===== config.mk =====
export PLATFORM = asap7
export DESIGN_NAME = ln_stats_accum
export DESIGN_NICKNAME = d
export VERILOG_FILES = /design/src/rtl/ln_stats_accum.sv
export SDC_FILE = /design/constraint.sdc
export NUM_CORES = 2
export LEC_CHECK = 0
export ABC_CLOCK_PERIOD_IN_PS = 1200
export BUFFER_PORTS_ARGS = -buffer_cell BUFx4_ASAP7_75t_R
export CAP_MARGIN = 20
export CORE_MARGIN = 1
export CORE_UTILIZATION = 25
export CORNER = BC
export DETAILED_ROUTE_END_ITERATION = 6
export SYNTH_ARGS = -nofsm -noshare
export SYNTH_HDL_FRONTEND = slang
export SYNTH_SLANG_ARGS = --single-unit

===== constraint.sdc =====
# times in ps, capacitances in fF
create_clock -name i_clk -period 1200 [get_ports i_clk]
set_clock_uncertainty 15 [all_clocks]
set_input_delay 240 -clock i_clk [delete_from_list [all_inputs] [get_ports i_clk]]
set_output_delay 240 -clock i_clk [all_outputs]
set_load 1 [all_outputs]

===== src/rtl/ln_stats_accum.sv =====
// First LayerNorm stage: scales incoming activations by 2^alpha, accumulates
// sum and sum of squares per vector, then multiplies both by 1/len for E[x], E[x^2].
module ln_stats_accum #(
    parameter int DATA_W  = 8,
    parameter int LANES   = 1,
    parameter int MAX_LEN = 1024,
    parameter int INV_W   = 8,
    localparam int LW     = $clog2(MAX_LEN),
    localparam int XS_W   = DATA_W + 3,
    localparam int SUM_W  = XS_W + LW,
    localparam int SQ_W   = 2 * XS_W + LW
) (
    input  logic                    i_clk,
    input  logic                    i_rst,
    input  logic                    i_valid,
    output logic                    o_in_ready,
    input  logic [LANES*DATA_W-1:0] i_x,
    input  logic [1:0]              i_alpha,
    input  logic [LW:0]             i_len,
    input  logic [INV_W-1:0]        i_inv_n,
    output logic [LANES*XS_W-1:0]   o_xs,
    output logic                    o_xs_valid,
    output logic                    o_xs_last,
    output logic                    o_valid,
    input  logic                    i_ready,
    output logic [SUM_W-1:0]        o_ex,
    output logic [SQ_W-1:0]         o_ex2
);
    localparam int CNT_W = LW + 2;
    localparam int LEN_W = LW + 1;

    typedef enum logic [1:0] {
        ST_ACC = 2'd0,
        ST_MUL = 2'd1,
        ST_OUT = 2'd2
    } state_t;

    state_t             state_r;
    logic [CNT_W-1:0]   count_r;
    logic [LEN_W-1:0]   len_r;
    logic [1:0]         alpha_r;
    logic [INV_W-1:0]   inv_r;
    logic [SUM_W-1:0]   sum_r;
    logic [SQ_W-1:0]    sumsq_r;

    logic                     first_s;
    logic                     accept_s;
    logic                     last_s;
    logic [LEN_W-1:0]         len_in_s;
    logic [LEN_W-1:0]         len_s;
    logic [1:0]               alpha_s;
    logic [INV_W-1:0]         inv_s;
    logic [XS_W-1:0]          lane_xs_s;
    logic [2*XS_W-1:0]        lane_sq_s;
    logic [LANES*XS_W-1:0]    xs_vec_s;
    logic [SUM_W-1:0]         beat_sum_s;
    logic [SQ_W-1:0]          beat_sq_s;
    logic [SUM_W+INV_W-1:0]   ex_prod_s;
    logic [SQ_W+INV_W-1:0]    ex2_prod_s;

    // Effective vector config: live inputs on the first beat, latched copy afterwards.
    always_comb begin
        first_s  = (count_r == {CNT_W{1'b0}});
        accept_s = i_valid & o_in_ready;
        if ((i_len == {LEN_W{1'b0}}) || (i_len > LEN_W'(MAX_LEN))) begin
            len_in_s = LEN_W'(MAX_LEN);
        end else begin
            len_in_s = i_len;
        end
        if (first_s) begin
            len_s   = len_in_s;
            alpha_s = i_alpha;
            inv_s   = i_inv_n;
        end else begin
            len_s   = len_r;
            alpha_s = alpha_r;
            inv_s   = inv_r;
        end
        last_s = ((count_r + CNT_W'(LANES)) >= CNT_W'(len_s));
    end

    // Per-lane scaling and masking, reduced to one beat's sum and sum of squares.
    always_comb begin
        xs_vec_s   = {(LANES*XS_W){1'b0}};
        beat_sum_s = {SUM_W{1'b0}};
        beat_sq_s  = {SQ_W{1'b0}};
        lane_xs_s  = {XS_W{1'b0}};
        lane_sq_s  = {(2*XS_W){1'b0}};
        for (int k = 0; k < LANES; k++) begin
            lane_xs_s = XS_W'(i_x[k*DATA_W +: DATA_W]) << alpha_s;
            lane_sq_s = {{XS_W{1'b0}}, lane_xs_s} * {{XS_W{1'b0}}, lane_xs_s};
            if ((count_r + CNT_W'(k)) < CNT_W'(len_s)) begin
                xs_vec_s[k*XS_W +: XS_W] = lane_xs_s;
                beat_sum_s = beat_sum_s + SUM_W'(lane_xs_s);
                beat_sq_s  = beat_sq_s + SQ_W'(lane_sq_s);
            end else begin
                xs_vec_s[k*XS_W +: XS_W] = {XS_W{1'b0}};
            end
        end
    end

    // Reciprocal-length products; the fraction bits are dropped when registered.
    always_comb begin
        ex_prod_s  = {{INV_W{1'b0}}, sum_r} * {{SUM_W{1'b0}}, inv_r};
        ex2_prod_s = {{INV_W{1'b0}}, sumsq_r} * {{SQ_W{1'b0}}, inv_r};
    end

    // Control FSM, accumulators and all registered outputs.
    always_ff @(posedge i_clk or posedge i_rst) begin
        if (i_rst) begin
            state_r    <= ST_ACC;
            count_r    <= {CNT_W{1'b0}};
            len_r      <= {LEN_W{1'b0}};
            alpha_r    <= 2'd0;
            inv_r      <= {INV_W{1'b0}};
            sum_r      <= {SUM_W{1'b0}};
            sumsq_r    <= {SQ_W{1'b0}};
            o_in_ready <= 1'b1;
            o_xs       <= {(LANES*XS_W){1'b0}};
            o_xs_valid <= 1'b0;
            o_xs_last  <= 1'b0;
            o_valid    <= 1'b0;
            o_ex       <= {SUM_W{1'b0}};
            o_ex2      <= {SQ_W{1'b0}};
        end else begin
            o_xs_valid <= accept_s;
            o_xs_last  <= accept_s & last_s;
            if (accept_s) begin
                o_xs <= xs_vec_s;
            end
            case (state_r)
                ST_ACC: begin
                    if (accept_s) begin
                        sum_r   <= sum_r + beat_sum_s;
                        sumsq_r <= sumsq_r + beat_sq_s;
                        count_r <= count_r + CNT_W'(LANES);
                        if (first_s) begin
                            len_r   <= len_in_s;
                            alpha_r <= i_alpha;
                            inv_r   <= i_inv_n;
                        end
                        if (last_s) begin
                            state_r    <= ST_MUL;
                            o_in_ready <= 1'b0;
                        end
                    end
                end
                ST_MUL: begin
                    o_ex    <= ex_prod_s[SUM_W+INV_W-1:INV_W];
                    o_ex2   <= ex2_prod_s[SQ_W+INV_W-1:INV_W];
                    sum_r   <= {SUM_W{1'b0}};
                    sumsq_r <= {SQ_W{1'b0}};
                    count_r <= {CNT_W{1'b0}};
                    o_valid <= 1'b1;
                    state_r <= ST_OUT;
                end
                ST_OUT: begin
                    if (i_ready) begin
                        o_valid    <= 1'b0;
                        o_in_ready <= 1'b1;
                        state_r    <= ST_ACC;
                    end
                end
                default: begin
                    o_valid    <= 1'b0;
                    o_in_ready <= 1'b1;
                    state_r    <= ST_ACC;
                end
            endcase
        end
    end
endmodule

# Word level (Yosys, flattened, before mapping)
# Index checks and enable logic that the tools add are counted.
# word_totals
register_bits	156
input_bits	33
output_inout_bits	68
word_cells	66
# op_classes
addsub	3
multipliers	3
order_cmp	3
n_eq_ne	5
shift	1
mux	22
n_bitwise	4
n_reduce_logical	11
# op_table
operator	count
one-hot mux 32 bit (2 select lines)	1
2-to-1 mux 11 bit	4
one-hot mux 21 bit (2 select lines)	1
multiplier 32 x 8 -> 40 bit	1
adder 32 bit	1
2-to-1 mux 32 bit	1
multiplier 21 x 8 -> 29 bit	1
one-hot mux 12 bit (2 select lines)	1
multiplier 11 x 11 -> 22 bit	1
2-to-1 mux 22 bit	1
adder 21 bit	1
2-to-1 mux 21 bit	1
adder 12 x 1 -> 12 bit (second input constant)	1
>= comparator 12 x 11 -> 1 bit	1
zero test 12 bit	1
< comparator 12 x 11 -> 1 bit	1
2-to-1 mux 12 bit	1
greater-than comparator 11 bit (second input constant)	1
zero test 11 bit	1
<< shifter 8 x 2 -> 11 bit	1
2-to-1 mux 2 bit	4
!= test 2 bit (second input constant)	3
one-hot mux 1 bit (3 select lines)	2
one-hot mux 2 bit (3 select lines)	1
other kinds (11)	19

# Longest topological paths before layout
# logic_depth
depth_word	9
mapped_depth	38
ltp_nobuf	34

# Least setup slack after synthesis
# No wires, ideal clock.
# synth_timing
path_type	input -> register
startpoint	input port i_alpha[0]
endpoint	register sumsq_r[30]
setup_time_ps	14.6
arrival_time_ps	1044.8
required_ps	1170.4
path_slack_ps	125.5
cell_stages	37
n_path_buf	3
cell_sequence	BUFx2 > INVx1 > AND4x1 > AO21x1 > AND2x2 > AO21x1 > BUFx2 > OR2x2 > OA21x2 > BUFx2 > AND2x2 > FAx1 > INVx1 > FAx1 > INVx1 > AND2x2 > FAx1 > INVx1 > FAx1 > XNOR2x2 > INVx1 > NAND2x1 > OA21x2 > OAI21x1 > XNOR2x2 > OR4x1 > AND3x1 > OA211x2 > AO21x1 > AOI221x1 > OA31x2 > OR4x1 > AO32x1 > AO221x1 > AO211x2 > XOR2x2 > AND2x2
# synth_via
elab_chain_len	7
# synth_lines
element	line_no	text
start, declared	18	input logic [1:0] i_alpha,
2-to-1 mux 2 bit	--	
<< shifter 8 x 2 -> 11 bit	90	lane_xs_s = XS_W'(i_x[k*DATA_W +: DATA_W]) << alpha_s;
multiplier 11 x 11 -> 22 bit	91	lane_sq_s = {{XS_W{1'b0}}, lane_xs_s} * {{XS_W{1'b0}}, lane_xs_s};
2-to-1 mux 22 bit	92	if ((count_r + CNT_W'(k)) < CNT_W'(len_s)) begin
adder 32 bit	135	sumsq_r <= sumsq_r + beat_sq_s;
2-to-1 mux 32 bit	133	if (accept_s) begin
one-hot mux 32 bit (2 select lines)	131	case (state_r)
end signal, assigned	117	sumsq_r <= {SQ_W{1'b0}};
end signal, assigned	135	
end signal, assigned	152	sumsq_r <= {SQ_W{1'b0}};
end, declared	44	logic [SQ_W-1:0] sumsq_r;
# Every way passes these cells. The select of a mux whose other input is x is not followed.
# A chain may end at the register's enable or synchronous reset.

# Worst setup path in the final report
# Same ends and word-level chain as after synthesis.

==> results by group <==
Timing
  • Post-route setup TNS: 0 ps
  • Worst slew margin: 0.3698
  • FMAX: 0.9401 GHz
  • Worst-Margin Slew: 201.7 ps
  • Fin crit share: 0.8864
  • Final hold vios: 0
  • Finish-stage setup viols: 0
  • Final min period: 1064 ps
  • RSZ-0062 raised after global routing: false
  • Final slew viol count: 0

Placement
  • I/O Buffers: 100
  • Hpwl dp: 6578 um
  • Cell Area, Placed: 395.6 um^2
  • RePlAce Congestion: ~0.57

Logic synthesis
  • Post-synthesis sequential area ratio: 0.1552
  • Ys Warns: 1
  • Post-Syn Area: ~380 um^2
  • Async SR Flop Fraction: 1.000
  • Mapped Cells: 3,311
  • Synth Flop Type: DFFASRHQNx1
  • Unique masters post-synth: 50
  • Syn avg cell area: 0.1151 um^2
  • Yosys reg bits: 156

CTS
  • Clock Tree Root: BUFx8
  • Post-cts repair resize count: 0
  • Worst skew pair latency: slightly below 70 ps
  • H-Tree Depth: 4
  • CTS tree: done
  • CTS buffer count: 17
  • Post-CTS setup buffers: 0
  • Hold Buf Count CTS: 0
  • Clk buf depth: 2
  • Clk sinks: 156
  • Clk slew on worst S/H paths: 13 ps

Routing
  • M2 wire length: 3608 um
  • M3 WL: 4004 um
  • Via count: 26.55k
  • DR DRC count: 0
  • Post-route ant nets: 0
  • WL per Instance: 2.225 um
  • Iteration-0 DRC Markers: 694
  • WL final: 8414 um
  • Drt pass-1 iters: 4
  • M4 WL: between 700 and 800 um
  • Via density: 7.020

Finish
  • Design area: 403.1 um^2
  • P&R area growth vs syn: 5.761%
  • Nets: 3,769
  • # fillers: 6,757
  • Antenna cells: 0
  • Ratio of cells with drive above 1 in the final layout: 0.2637

Setup path
  • CP Launch Type: input port
  • Most frequent CP cell: INVx1
  • CP Capture Type: register
  • CP max stage cell: FAx1
  • Slowest cell delay on critical path: between 50 and 60 ps
  • Arr. time, crit path: 1094 ps
  • R2r setup slk: between 150 and 200 ps
  • R2r worst-path depth: 32
  • Worst Path Max Fanout: 13
  • Worst R2R End: sumsq_r[31]
  • Worst r2r src: count_r[1]
  • CP Class: input port to register
  • WP data required: between 1000 and 1500 ps

GRT
  • Global route hottest layer: M2
  • Vias in the first global route: 24.70k
  • Grt M4 use: 0.01434
  • M3 usage: 0.1161
  • Largest net degree at the start of global routing: 82
  • Global Route Usage Sum: 0.06073
  • Grt M2 use: 0.1579
  • First-pass GRT wire length: roughly 13,000 um
  • Overflow after GRT: 0

Worst hold path
  • WHS Endpoint: o_ex[20]
  • Hold path startpoint: o_ex[20]
  • Hold Crit Depth: 1
  • Worst Hold Class: register to register

Die
  • Die Width: 41.05 um
  • Core area: ~0.0015 mm^2
  • Die Y: between 40 and 50 um
  • Die area: about 0.0017 mm^2
  • Ports: 101
  • Cell Rows: 144
  • Initial Util: 0.2514

Flow run
  • Max cap viols: 0

Run status
  • Status: completed
cell usage after synthesis, types with 7 or more instances:
cell / number / area (um^2)
INVx1: 686 / 30.01
NOR2x1: 463 / 40.50
FAx1: 327 / 66.75
AO21x1: 202 / 17.67
BUFx2: 182 / 13.27
XNOR2x2: 168 / 26.94
DFFASRHQNx1: 156 / 59.14
AND2x2: 132 / 11.55
OA21x2: 111 / 11.33
AND3x1: 98 / 8.573
OR3x1: 96 / 8.398
NAND2x1: 89 / 7.786
MAJx2: 81 / 10.63
XOR2x2: 78 / 12.51
OR2x2: 72 / 6.299
OAI21x1: 59 / 6.882
OA211x2: 40 / 4.666
AOI21x1: 36 / 4.199
OR4x1: 22 / 2.245
AND4x1: 21 / 2.143
AO32x1: 19 / 2.216
AO221x1: 18 / 2.624
AO31x2: 15 / 3.499
AOI211x1: 12 / 2.100
OA22x2: 12 / 1.750
OAI22x1: 12 / 1.750
AND5x1: 11 / 1.283
AO211x2: 10 / 2.333
AO22x1: 8 / 1.050
AOI22x1: 8 / 1.166
NOR3x1: 8 / 1.283
BUFx3: 7 / 0.6124
BUFx6f: 7 / 1.021
OA31x2: 7 / 1.531
metal layers:
metal / vias to the layer above / part of all wire
M1: 9679 / -
M5: 0 / 0.010
M7: - / 0
M2: 15605 / 0.43
M6: 0 / 0
M4: 66 / 0.085
M3: 1200 / 0.48
cells by family (layout without fill, tap and decap cells):
group           after synthesis  after routing  share of synthesized area
other cells                   1            156                  0.0001148
xor+xnor                    248            248                     0.1044
fa+ha+maj                   408            408                     0.2030
simple gates               1028           1028                     0.2425
flops                       156            156                     0.1552
compound gates              582            582                     0.1752
buf+inv                     888            843                     0.1197
critical path: cells and delay by family:
family / cells / cell delay (ps)
simple gates: 10 / 201
fa+ha+maj: 4 / 184
buf+inv: 6 / 94
compound gates: 12 / 282
xor+xnor: 3 / 84
state kept, by name, summed over array words and instances (netlist names):
signal and count:
alpha_r 2, count_r 12, inv_r 8, len_r 11, o_ex 21, o_ex2 32
o_in_ready 1, o_valid 1, o_xs 11, o_xs_last 1, o_xs_valid 1, state_r 2
sum_r 21, sumsq_r 32
stage by stage:
stage / hold slack, ps / worst slack [ps] / utilization / cells
floorplan: 22.25 / 125.5 / - / 3466
global placement: 23.81 / 92.77 / 0.2610 / 3751
detailed placement: 24.60 / 83.79 / 0.2610 / 3751
CTS: 24.82 / 148.1 / 0.2659 / 3782
global route: 27.81 / 110.8 / 0.2659 / 3782
finish: 24.39 / 136.3 / 0.2659 / 3782
worst max path at each step:
| stage | startpoint | end | slack (ps) |
|---|---|---|---|
| 2_1_floorplan | i_alpha[0] | sumsq_r[30] | 126 |
| 3_3_place_gp | i_alpha[0] | sumsq_r[30] | 93 |
| 3_5_place_dp | i_alpha[0] | sumsq_r[30] | 84 |
| 4_1_cts | i_alpha[0] | sumsq_r[30] | 148 |
| 5_1_grt | i_alpha[0] | sumsq_r[31] | 111 |
| 6_report | i_alpha[0] | sumsq_r[30] | 136 |
layout by cell type (no fill, tap or decap), types with 96 or more instances in the layout:
master       synthesis  layout
INVx1              686     685
TIEHIx1              1     156
OR3x1               96      96
XNOR2x2            168     168
OA21x2             111     111
AND3x1              98      98
FAx1               327     327
AO21x1             202     202
AND2x2             132     132
BUFx4                0     100
DFFASRHQNx1        156     156
NOR2x1             463     463
cell type report:
class	count	area (um^2)	share of cell area
inverter	686	30.03	0.07451
multi-input combinational	2266	276.4	0.6857
timing repair buffer	126	12.71	0.03154
tap	361	10.53	0.02612
clock buffer	18	5.540	0.01374
tie	156	6.823	0.01693
clock inverter	13	1.910	0.004738
sequential	156	59.14	0.1467
Power is left out: the tool's default activity adds up to more than one toggle a clock period on the data nets, which glitch-free logic cannot reach.
